<file path="src/rtl/hazard_pkg.sv">
// hazard_pkg: shared constants and types for the hazard unit.
//   FWD_*       : ALU operand mux selects driven on ForwardAE/ForwardBE
//   tmr_state_t : state of the multi-cycle mul/div stall timer
package hazard_pkg;

   localparam logic [1:0] FWD_RF  = 2'b00;  // operand from register file
   localparam logic [1:0] FWD_WB  = 2'b01;  // operand from WB result
   localparam logic [1:0] FWD_MEM = 2'b10;  // operand from MEM result

   typedef enum logic {
      IDLE = 1'b0,
      BUSY = 1'b1
   } tmr_state_t;

endpackage

</file>
<file path="src/rtl/muldiv_stall_timer.sv">
// muldiv_stall_timer: holds F/D/E while a multi-cycle mul/div occupies EX.
//   clk, rst    : pipeline clock, async active-high reset
//   muldiv_E    : EX instruction is a multi-cycle mul/div
//   stall_req   : timer wants StallF/StallD/StallE/FlushM this cycle
//   muldiv_busy : timer is in BUSY
// The op occupies EX for exactly MULDIV_LAT cycles: one IDLE cycle that
// launches the timer, MULDIV_LAT-2 stalled BUSY cycles, and a final BUSY
// "done" cycle in which EX is released.
module muldiv_stall_timer
   import hazard_pkg::*;
#(
   parameter int MULDIV_LAT = 4
) (
   input  logic clk,
   input  logic rst,
   input  logic muldiv_E,
   output logic stall_req,
   output logic muldiv_busy
);

   // Wide enough for MULDIV_LAT-2; kept at 1 bit when the count is trivial.
   localparam int CW     = (MULDIV_LAT > 2) ? $clog2(MULDIV_LAT) : 1;
   localparam int LOAD_I = (MULDIV_LAT > 1) ? MULDIV_LAT - 2 : 0;
   localparam logic [CW-1:0] CNT_LOAD = LOAD_I[CW-1:0];

   tmr_state_t    state, state_n;
   logic [CW-1:0] cnt, cnt_n;

   always_ff @(posedge clk or posedge rst) begin
      if (rst) begin
         state <= IDLE;
         cnt   <= '0;
      end else begin
         state <= state_n;
         cnt   <= cnt_n;
      end
   end

   always_comb begin
      state_n   = state;
      cnt_n     = cnt;
      stall_req = 1'b0;
      case (state)
         IDLE: begin
            // Single-cycle ops never launch the timer, so cnt stays at 0.
            if (muldiv_E && MULDIV_LAT > 1) begin
               stall_req = 1'b1;
               cnt_n     = CNT_LOAD;
               state_n   = BUSY;
            end
         end
         BUSY: begin
            // muldiv_E is not looked at here: it is the same held instruction.
            if (cnt != '0) begin
               stall_req = 1'b1;
               cnt_n     = cnt - CW'(1);
            end else begin
               state_n = IDLE;
            end
         end
         default: state_n = IDLE;
      endcase
      // While reset is held the state is IDLE, but a pending muldiv_E must
      // not raise a stall until reset is released.
      if (rst) stall_req = 1'b0;
   end

   assign muldiv_busy = (state == BUSY);

endmodule

</file>
<file path="src/rtl/hazard_unit_mc.sv">
// hazard_unit_mc: hazard unit for the 5-stage RISC-V core with a
// multi-cycle execute path.
//   Inputs : decode/EX/MEM/WB register indices and write enables, load and
//            mul/div flags of the EX instruction, taken-branch PCSrc_E,
//            clr_stats to clear the statistics counter.
//   Outputs: StallF/StallD/StallE, FlushD/FlushE/FlushM pipeline-register
//            controls, ForwardAE/ForwardBE operand selects, muldiv_busy,
//            saturating stall_cycles counter of cycles with StallF=1.
// All control outputs are combinational from inputs and timer state.
module hazard_unit_mc
   import hazard_pkg::*;
#(
   parameter int REG_AW     = 5,
   parameter int MULDIV_LAT = 4,
   parameter int CNT_W      = 16
) (
   input  logic              clk,
   input  logic              rst,
   input  logic [REG_AW-1:0] rs1_D,
   input  logic [REG_AW-1:0] rs2_D,
   input  logic              use_rs1_D,
   input  logic              use_rs2_D,
   input  logic [REG_AW-1:0] rs1_E,
   input  logic [REG_AW-1:0] rs2_E,
   input  logic [REG_AW-1:0] rd_E,
   input  logic [REG_AW-1:0] rd_M,
   input  logic [REG_AW-1:0] rd_W,
   input  logic              regwrite_M,
   input  logic              regwrite_W,
   input  logic              MemtoregE,
   input  logic              PCSrc_E,
   input  logic              muldiv_E,
   input  logic              clr_stats,
   output logic              StallF,
   output logic              StallD,
   output logic              StallE,
   output logic              FlushD,
   output logic              FlushE,
   output logic              FlushM,
   output logic [1:0]        ForwardAE,
   output logic [1:0]        ForwardBE,
   output logic              muldiv_busy,
   output logic [CNT_W-1:0]  stall_cycles
);

   // MEM is the younger producer, so it wins over WB. x0 is never forwarded.
   function automatic logic [1:0] fwd_sel(
      input logic [REG_AW-1:0] rs,
      input logic [REG_AW-1:0] rdm,
      input logic              wm,
      input logic [REG_AW-1:0] rdw,
      input logic              ww
   );
      if (wm && rdm != '0 && rdm == rs)      return FWD_MEM;
      else if (ww && rdw != '0 && rdw == rs) return FWD_WB;
      else                                   return FWD_RF;
   endfunction

   logic load_use;
   logic tmr_stall;

   muldiv_stall_timer #(
      .MULDIV_LAT (MULDIV_LAT)
   ) u_timer (
      .clk         (clk),
      .rst         (rst),
      .muldiv_E    (muldiv_E),
      .stall_req   (tmr_stall),
      .muldiv_busy (muldiv_busy)
   );

   always_comb begin
      ForwardAE = fwd_sel(rs1_E, rd_M, regwrite_M, rd_W, regwrite_W);
      ForwardBE = fwd_sel(rs2_E, rd_M, regwrite_M, rd_W, regwrite_W);
   end

   assign load_use = MemtoregE && (rd_E != '0) &&
                     ((use_rs1_D && rd_E == rs1_D) || (use_rs2_D && rd_E == rs2_D));

   // A taken branch squashes the decode instruction, so holding it for a
   // load-use is pointless. The timer and load-use never legally overlap;
   // if they do, the timer owns EX and no bubble is injected into ID/EX.
   always_comb begin
      StallF = tmr_stall || (load_use && !PCSrc_E);
      StallD = StallF;
      StallE = tmr_stall;
      FlushM = tmr_stall;
      FlushD = PCSrc_E;
      FlushE = PCSrc_E || (load_use && !tmr_stall);
   end

   always_ff @(posedge clk or posedge rst) begin
      if (rst) begin
         stall_cycles <= '0;
      end else if (clr_stats) begin
         stall_cycles <= '0;
      end else if (StallF && stall_cycles != '1) begin
         stall_cycles <= stall_cycles + CNT_W'(1);
      end
   end

endmodule

</file>
<file path="config.mk">
export PLATFORM = asap7
export DESIGN_NAME = hazard_unit_mc
export DESIGN_NICKNAME = d
export VERILOG_FILES = /design/src/rtl/hazard_pkg.sv /design/src/rtl/muldiv_stall_timer.sv /design/src/rtl/hazard_unit_mc.sv
export SDC_FILE = /design/constraint.sdc
export NUM_CORES = 1
export LEC_CHECK = 0
export BUFFER_PORTS_ARGS = -buffer_cell BUFx2_ASAP7_75t_R
export CAP_MARGIN = 20
export CORE_MARGIN = 1.5
export CORE_UTILIZATION = 40
export CORNER = TC
export DETAILED_ROUTE_END_ITERATION = 8
export PLACE_DENSITY = 0.78
export SYNTH_ARGS = -nofsm -noshare
export SYNTH_HDL_FRONTEND = slang
export SYNTH_SLANG_ARGS = --single-unit
</file>
<file path="constraint.sdc">
# times in ps, capacitances in fF
create_clock -name clk -period 520 [get_ports clk]
set_clock_uncertainty 15 [all_clocks]
set_input_delay 52 -clock clk [delete_from_list [all_inputs] [get_ports clk]]
set_output_delay 52 -clock clk [all_outputs]
set_load 2 [all_outputs]
</file>
==> results of run 1 <==
==> layout make-up <==
class | count | area, um^2
Tie cell | 19 | 0.8311
Timing Repair Buffer | 72 | 5.263
Fill cell | 318 | 27.15
Tap cell | 56 | 1.633
Inverter | 27 | 1.181
Sequential cell | 19 | 7.203
Clock buffer | 4 | 0.4228
Multi-Input combinational cell | 132 | 15.10
==> cells in the mapped netlist, drive strengths merged <==
cell type and n:
OA21 5, AND2 6, OR3 5, AO22 2, AND5 3, AO32 1
OA31 1, XNOR2 32, OR5 5, TIEHI 1, OR4 8, AOI21 2
AOI211 1, BUF 7, AO21 14, NOR2 11, OR2 1, AND4 6
DFFASRHQN 19, AND3 17, AO31 1, INV 27, NAND2 11
==> power by group through the flow <==
stage	sequential [mW]	combinational, mW	clock (mW)
floorplan	0.0382	0.0568	0
global placement	0.0385	0.0677	0
detailed placement	0.0386	0.0680	0
CTS	0.0375	0.0683	0.0281
global route	0.0377	0.0713	0.0294
finish	0.0375	0.0676	0.0278
==> state kept, by name, summed over array words and instances (netlist names) <==
name                 count
u_timer.muldiv_busy      1
stall_cycles            16
u_timer.cnt              2
==> layer usage <==
| layer | vias up | track usage, % |
|---|---|---|
| M1 | 785 | - |
| M2 | 987 | 11.60 |
| M3 | 156 | 10.85 |
| M4 | 44 | 2.906 |
| M5 | 0 | 2.787 |
| M6 | 0 | 0 |
| M7 | - | 0 |
==> metrics by stage <==
stage,hold slack (ps),cell area (um^2),total power [mW],cells
6_report,3.056,31.64,0.1330,329
5_1_grt,0.2971,31.64,0.1384,329
4_1_cts,2.821,31.64,0.1339,329
3_5_place_dp,59.33,31.22,0.1066,325
3_3_place_gp,59.54,31.22,0.1062,325
2_1_floorplan,31.61,25.17,0.09502,204
==> worst max-delay path, stage by stage (launching register included) <==
cell and delay (ps):
DFFASRHQNx1 79, OR3x1 41, AND2x4 22, NAND2x1 12, INVx1 22, AOI21x1 40
INVx1 29, BUFx2 30
==> logic make-up (layout without fill, tap and decap cells) <==
logic type,count (synthesis),after routing
AO/OA/AOI/OAI,27,27
XOR/XNOR,32,32
buffers and inverters,34,103
flip-flops,19,19
other,1,19
AND/OR/NAND/NOR,73,73
==> path summary, 6_finish.rpt <==
kind                       slack [ps]  cells past startpoint               end
max                               130                      7            StallD
max reg2reg                       145                      6   stall_cycles[0]
min                                 3                      2  stall_cycles[13]
min reg2reg                        59                      2  stall_cycles[15]
min in group asynchronous          11                      3   stall_cycles[2]
max in group asynchronous         456                      3  stall_cycles[12]
==> flow_metrics.tcl, run 1 <==
set metrics [dict create \
    outcome "finished clean" \
    hold_class "primary input to flip-flop" \
    yosys_warnings 1 \
    swShare_pct 38.95 \
    pre_cts_slack_ps 150.9 \
    clk_pin_slew_ps 33 \
    cellPowerDensity_nw_per_um2 4204 \
    final_common_cell "BUFx2" \
    postCtsHoldBufs 0 \
    crit_fanout 9 \
    max-cap-violations 0 \
    die_h_um 10.81 \
    finalCritPeriodShare_pct 74.92 \
    avgSynthCellArea_um2 0.1311 \
    wl_per_cell_um 1.629 \
    fin_setup_tns_ps 0 \
    clock_latency_ps 47 \
    crit_required_ps 453 \
    ys_types 28 \
    synthAdderAreaFrac_pct 0 \
    power_leakage_nw 23.53 \
    antenna_left 0 \
    synth_comb_area_leader "simple AND/OR/NAND/NOR gates" \
    die_x_um 10.81 \
    numPortBuffers 71 \
    clock_sinks 19 \
    grt_max_degree 22 \
    cts_tree "built" \
    yosys.area.top_type "DFFASRHQNx1" \
    n_antenna_cell 0 \
    highest_layer "M5" \
    start_util_pct 41.47 \
    slew_viol_final 0 \
    nets 319 \
    cts_buffers 3 \
    fin_util_pct 53.82 \
    synth_xor_area_share_pct 21.05 \
    syn_area_um2 24.38 \
    syn_to_final_growth_pct 29.78 \
    gp_congestion 0.5306 \
    post_drt_via_cell_ratio 5.994 \
    hold_path_startpoint "clr_stats" \
    fin_crit_ps 389.6 \
    setup_ws_ps 130.4 \
    coreArea_um2 58.79 \
    rows 28 \
    ctsHtreeMaxLevel 1 \
    postCtsSetupBuffers 0 \
    synthSimpleGateAreaFrac_pct 28.65 \
    max_freq_mhz 2567 \
    critical_path_class "flip-flop to primary output" \
    rsz0062_at_grt "no" \
    drive_above_1_share_pct 47.62 \
    peakVddDrop_uv 1151 \
    overflow 0 \
    synth_top_area_share_pct 29.55 \
    crit_path_end_kind "primary output" \
    dr.pass1.iters 3 \
    num_vias 1972 \
    grt_pass1_wl_um 855 \
    cts_resized 0 \
    drt_wl_total_um 536 \
    comb_power_share_pct 50.9 \
    drt-initial-drc-count 34 \
    gr-usage-all-layers_pct 5.730 \
    hpwlAfterDp_um 461.9 \
    synth_seq_cells 19 \
    clkPwrFrac_pct 20.9 \
    crit_path_start_kind "flip-flop" \
    relSlewSlack_pct 71.78 \
    routed-wl-m3_um 242 \
    tightest_slew_ps 90.30 \
    startpoint "u_timer.muldiv_busy" \
    grt_pass1_vias 1925 \
    wl_m2_um 182 \
    wl_m4_um 72 \
    setup_viol 0 \
    layout_common_cells "BUFx2, XNOR2x2, INVx1" \
    die-area_um2 116.8 \
    seqPwrFrac_pct 28.2 \
    top_level_ports 72 \
    synth_compound_area_share_pct 12.26 \
    cts_buffer_depth 2 \
    ys_seq_area_share_pct 29.55 \
    finalHoldViolations 0 \
    p_switching_mw 0.05180 \
    intPower_mw 0.08117 \
    synthTopCellsByArea "DFFASRHQNx1, XNOR2x2, AO21x1, INVx1, NAND2x1" \
    drc 0 \
    syn_inst 186 \
    cts_root_buf "BUFx2" \
    r2r_start "stall_cycles[1]" \
    cp.arrival_ps 323 \
]
(Power assumes the default switching activity.)
==> run 2, diff against run 1 <==
PLACE_DENSITY = 0.8   (was 0.78)
clock period = 313 ps   (was 520 ps; I/O delays follow)
==> run 2 against run 1 <==
  * The flow now finishes with violations (setup timing)
  * Via count grew 10%
  * Critical path depth is the same
  * Non-clock buffer count increased by 36
  * Sequential cell count is the same
  * Clock power grew 29%
  * Cell area grew 13%
  * Global-route usage is 0.83 points higher
  * Cell count is 11% higher
  * Largest cell class unchanged
  * Sequential share of layout area shrank 2.6 points
  * Power increased by 93%
  * Critical path type is now flip-flop to flip-flop
  * Worst hold slack about the same
  * Critical endpoint is now stall_cycles[14]
  * Register-to-register slack lost 170 ps
==> flow_metrics.tcl, run 2 (synthesized netlist as in run 1, its figures left out) <==
set metrics [dict create \
    p_switching_mw 0.09927 \
    wl_per_cell_um 1.690 \
    slew_viol_final 0 \
    fin_setup_tns_ps -221.4 \
    post_drt_via_cell_ratio 5.962 \
    tightest_slew_ps 90.02 \
    max_freq_mhz 2940 \
    n_antenna_cell 0 \
    max-cap-violations 0 \
    peakVddDrop_uv 1901 \
    gp_congestion 0.5845 \
    max_flop_register "stall_cycles" \
    crit_path_end_kind "flip-flop" \
    clock_sinks 19 \
    finalCritPeriodShare_pct 108.7 \
    fin_util_pct 60.62 \
    cts_tree "built" \
    setup_ws_ps -27.13 \
    antenna_left 0 \
    swShare_pct 38.77 \
    die_h_um 10.81 \
    numPortBuffers 71 \
    crit_path_start_kind "flip-flop" \
    cellPowerDensity_nw_per_um2 7185 \
    instances_no_fill 365 \
    num_vias 2176 \
    clkPwrFrac_pct 14.0 \
    reg2reg_slack_ps -27 \
    die-area_um2 116.8 \
    gr-usage-all-layers_pct 6.556 \
    drt_wl_total_um 617 \
    grt_max_degree 20 \
    grt_pass1_wl_um 972 \
    pre_cts_slack_ps -32.26 \
    drive_above_1_share_pct 57.28 \
    layout_common_cells "BUFx2, XNOR2x2, BUFx3" \
    fin_crit_ps 340.1 \
    relSlewSlack_pct 71.87 \
    die_x_um 10.81 \
    cp-endpoint "stall_cycles[14]" \
    startpoint "stall_cycles[4]" \
    crit_required_ps 343 \
    clock_latency_ps 46 \
    crit_fanout 4 \
    rsz0062_at_grt "yes" \
    dr.pass1.iters 4 \
    power_leakage_nw 31.18 \
    final_common_cell "BUFx2" \
    grt_pass1_vias 2204 \
    start_util_pct 41.47 \
    violations "setup timing" \
    cts_buffers 3 \
    outcome "complete, but fails checks" \
    coreArea_um2 58.79 \
    syn_to_final_growth_pct 46.17 \
    cts_root_buf "BUFx2" \
    cp.arrival_ps 370 \
    comb_power_share_pct 62.3 \
    hpwlAfterDp_um 503.1 \
    drc 0 \
    dp.cells 346 \
    hold_ws_ps 3.094 \
    intPower_mw 0.1567 \
    r2r-end "stall_cycles[14]" \
    largest_reg_flops 16 \
    hold_class "primary input to flip-flop" \
    cts_buffer_depth 2 \
    drt-initial-drc-count 39 \
    top_level_ports 72 \
    seqPwrFrac_pct 23.7 \
    critical_path_class "flip-flop to flip-flop" \
    r2r_start "stall_cycles[4]" \
    nets 355 \
    clk_pin_slew_ps 34 \
    overflow 0 \
    rows 28 \
    setup_viol 16 \
    finalHoldViolations 0 \
    ctsHtreeMaxLevel 1 \
    reg2reg_depth 7 \
]
[run 2: changes by cell type in the layout (fill, tap and decap cells not counted), moves of 3 or more]
cell | previous run | this run
INVx1 | 27 | 24
BUFx3 | 1 | 27
NAND2x1 | 11 | 6
BUFx6f | 0 | 6
NAND2x2 | 0 | 5
BUFx2 | 74 | 78
[run 2: layout make-up]
cell class	count	area (um^2)
fill	307	23.15
multi-input combinational	132	15.53
timing repair buffer	108	8.894
sequential	19	7.203
tap	56	1.633
inverter	27	1.254
tie	19	0.8311
clock buffer	4	0.2916
[run 2: repair_timing]
item | in CTS | in global routing
endpoints found under the hold margin | 14 | 0
gates resized for setup | 10 | 14
hold buffers | 5 | 0
gates cloned | 1 | 0
setup endpoints to repair | 18 | 18
setup buffers | 7 | 3
pin swaps | 18 | 9
[run 2: power groups by stage]
stage	logic [mW]	registers (mW)	clock network (mW)
4_1_cts	0.150	0.0607	0.0359
3_5_place_dp	0.133	0.0626	0
3_3_place_gp	0.132	0.0623	0
2_1_floorplan	0.0951	0.0634	0
5_1_grt	0.166	0.0613	0.0379
6_report	0.160	0.0606	0.0359
[run 2: worst min path at each step]
stage	startpoint	to	slack, ps	depth (start not counted)
after floorplan	clr_stats	stall_cycles[13]	11	1
after global placement	clr_stats	stall_cycles[13]	39	2
after detailed placement	clr_stats	stall_cycles[13]	40	2
after CTS	muldiv_E	u_timer.cnt[1]	2	3
after global routing	muldiv_E	u_timer.cnt[1]	2	3
final	muldiv_E	u_timer.cnt[1]	3	3
[run 2: metal layers]
| layer | global-route usage (%) | wire length [um] | part of all wire, % | vias to the layer above |
|---|---|---|---|---|
| M1 | - | - | - | 857 |
| M2 | 12.52 | 199 | 32 | 1140 |
| M3 | 12.91 | 287 | 47 | 153 |
| M4 | 5.174 | 114 | 18 | 26 |
| M5 | 1.467 | 16 | 2.6 | 0 |
| M6 | 0 | 0 | 0 | 0 |
| M7 | 0 | 0 | 0 | - |
[run 2: through the flow]
step	area, um^2	total power, mW
after floorplan	25.19	0.1585
after global placement	33.14	0.1942
after detailed placement	33.14	0.1958
after CTS	34.83	0.2464
after global routing	35.63	0.2652
final	35.63	0.2560
[run 2: critical path, stage by stage, from the launching register on]
cell	delay, ps
DFFASRHQNx1	67
OR5x1	56
OR4x1	50
BUFx3	26
OR3x1	39
BUFx3	25
OR4x1	38
AO21x1	21
==> run 3, diff against run 2 <==
ABC_AREA = 1   (was unset)
BUFFER_PORTS_ARGS = -buffer_cell BUFx3_ASAP7_75t_R   (was -buffer_cell BUFx2_ASAP7_75t_R)
PLACE_DENSITY = 0.78   (was 0.8)
==> run 3 against run 2 <==
  * The flow now finishes without violations
  * Sequential power increased by 6.9%
  * Count of clock-buffer cells in the layout unchanged
  * Worst hold slack improved by 0.48 ps
  * Worst setup slack improved by 40 ps
  * Critical endpoint unchanged
  * Highest routed layer unchanged
==> flow_metrics.tcl, run 3 <==
set metrics [dict create \
    fin_area_um2 39.92 \
    max_flop_register "stall_cycles" \
    grt_max_degree 20 \
    fin_util_pct 55.20 \
    drt_wl_total_um 644 \
    synth_flop_cell "DFFASRHQNx1" \
    finalCritPeriodShare_pct 95.80 \
    crit_fanout 6 \
    clock_sinks 19 \
    total_power_mw 0.2631 \
    drive_above_1_share_pct 41.40 \
    top_level_ports 72 \
    routed-wl-m3_um 280 \
    avgSynthCellArea_um2 0.1239 \
    synth_top_area_share_pct 23.82 \
    path_cells "NOR2x2 -> NAND3x2 -> NOR3x2 -> AND4x2 -> BUFx3 -> OAI21x1 -> OAI21x1" \
    synthSimpleGateAreaFrac_pct 31.29 \
    async_flop_share_pct 100.0 \
    post_drt_via_cell_ratio 5.704 \
    synth_xor_area_share_pct 18.03 \
    num_vias 2310 \
    finalHoldViolations 0 \
    instances_no_fill 405 \
    syn_inst 244 \
    gp_congestion 0.5234 \
    crit_top_cell "OAI21x1" \
    setup_ws_ps 13.15 \
    dp.cells 396 \
    ys_seq_area_share_pct 23.82 \
    max_freq_mhz 3335 \
    rsz0062_at_grt "no" \
    grt_pass1_wl_um 1027 \
    critical_path_class "flip-flop to flip-flop" \
    layout_common_cells "BUFx3, INVx1, NAND2x1" \
    wl_m2_um 237 \
    crit_path_start_kind "flip-flop" \
    cts_buffers 3 \
    ctsHtreeMaxLevel 1 \
    cellPowerDensity_nw_per_um2 6591 \
    largest_reg_flops 16 \
    gr-usage-all-layers_pct 5.722 \
    synth_seq_cells 19 \
    numPortBuffers 71 \
    slowest_delay_ps 81 \
    crit_required_ps 327 \
    cp.arrival_ps 314 \
    rows 31 \
    ys_types 28 \
    overflow 0 \
    nets 389 \
    n_antenna_cell 0 \
    synth_common_cells "INVx1, NAND2x1, NOR2x1" \
    peakVddDrop_uv 1896 \
    clk_pin_slew_ps 35 \
    die_x_um 11.69 \
    clock_latency_ps 47 \
    synthAdderAreaFrac_pct 0 \
    coreArea_um2 72.32 \
    die-area_um2 136.8 \
    synth_comb_area_leader "simple AND/OR/NAND/NOR gates" \
    wl_m4_um 68 \
    hold_ws_ps 3.578 \
    max-cap-violations 0 \
    wl_per_cell_um 1.590 \
    syn_area_um2 30.24 \
    syn_to_final_growth_pct 32.01 \
    relSlewSlack_pct 45.77 \
    drt-initial-drc-count 9 \
    cts_root_buf "BUFx2" \
    crit_slowest_cell "DFFASRHQNx1" \
    antenna_left 0 \
    synthTopCellsByArea "DFFASRHQNx1, XOR2x2, NAND2x1, OAI21x1, NOR2x1" \
    fin_crit_ps 299.9 \
    power_leakage_nw 32.39 \
    synth_compound_area_share_pct 18.32 \
    slew_viol_final 0 \
    drc 0 \
    die_h_um 11.69 \
    outcome "finished clean" \
    yosys_warnings 1 \
    grt_pass1_vias 2225 \
    tightest_slew_ps 173.5 \
    final_common_cell "BUFx3" \
    crit_path_end_kind "flip-flop" \
    cts_buffer_depth 2 \
    yosys.area.top_type "DFFASRHQNx1" \
    fin_setup_tns_ps 0 \
    dr.pass1.iters 2 \
    setup_viol 0 \
    cts_tree "built" \
    hold_class "primary input to flip-flop" \
    placed_area_um2 39.15 \
    synth_most_common_cell "INVx1" \
    start_util_pct 41.81 \
    pre_cts_slack_ps 7.706 \
    hpwlAfterDp_um 561.9 \
]
run 3: logic make-up after synthesis:
kind of cell / after synthesis
and+or+nand+nor: 93
buffers and inverters: 49
AOI/OAI and AO/OA: 48
xor gates and xnor gates: 34
DFF: 19
other: 1
run 3: area by class of cell:
type | instances | area (um^2)
Tap cell | 62 | 1.808
Multi-Input combinational cell | 175 | 20.47
Sequential cell | 19 | 7.203
Clock buffer | 4 | 0.2916
Inverter | 40 | 1.764
Timing Repair Buffer | 86 | 7.552
Tie cell | 19 | 0.8311
Fill cell | 385 | 32.40
run 3: power by group:
group          total, mW  internal [mW]  switching [mW]
sequential        0.0648         0.0582         0.00664
clock             0.0365         0.0131          0.0235
combinational      0.162         0.0747          0.0871
total              0.263          0.146           0.117
run 3: layer usage:
layer  GRT usage (%)  vias to the layer above  part of all wire [%]
M7                 0                        -                     0
M6                 0                        0                     0
M5             2.834                        0                   8.9
M4             2.805                       39                    11
M3             10.66                      123                    43
M2             11.87                     1206                    37
M1                 -                      942                     -
run 3: what timing repair did:
| item | CTS | global route |
|---|---|---|
| endpoints found under the hold margin | 14 | 0 |
| hold buffers | 2 | 0 |
| pin swaps | 0 | 1 |
| resized for setup | 0 | 1 |
| setup buffers | 2 | 1 |
| endpoints found under the setup margin | 2 | 14 |
run 3: path summary, 6_finish.rpt:
check	cells after the start	to	slack, ps	start
worst min-delay path	4	u_timer.cnt[1]	4	muldiv_E
worst max-delay path	7	stall_cycles[14]	13	stall_cycles[1]
min in group asynchronous	2	u_timer.cnt[0]	8	rst
max in group asynchronous	2	stall_cycles[9]	242	rst
worst max register to register	7	stall_cycles[14]	13	stall_cycles[1]
worst min register to register	1	stall_cycles[15]	42	stall_cycles[15]
run 3: critical path, delay by kind of cell (launching register included):
kind / cells / cell delay (ps)
compound gates: 2 / 36
buf+inv: 1 / 30
flops: 1 / 81
simple gates: 4 / 117
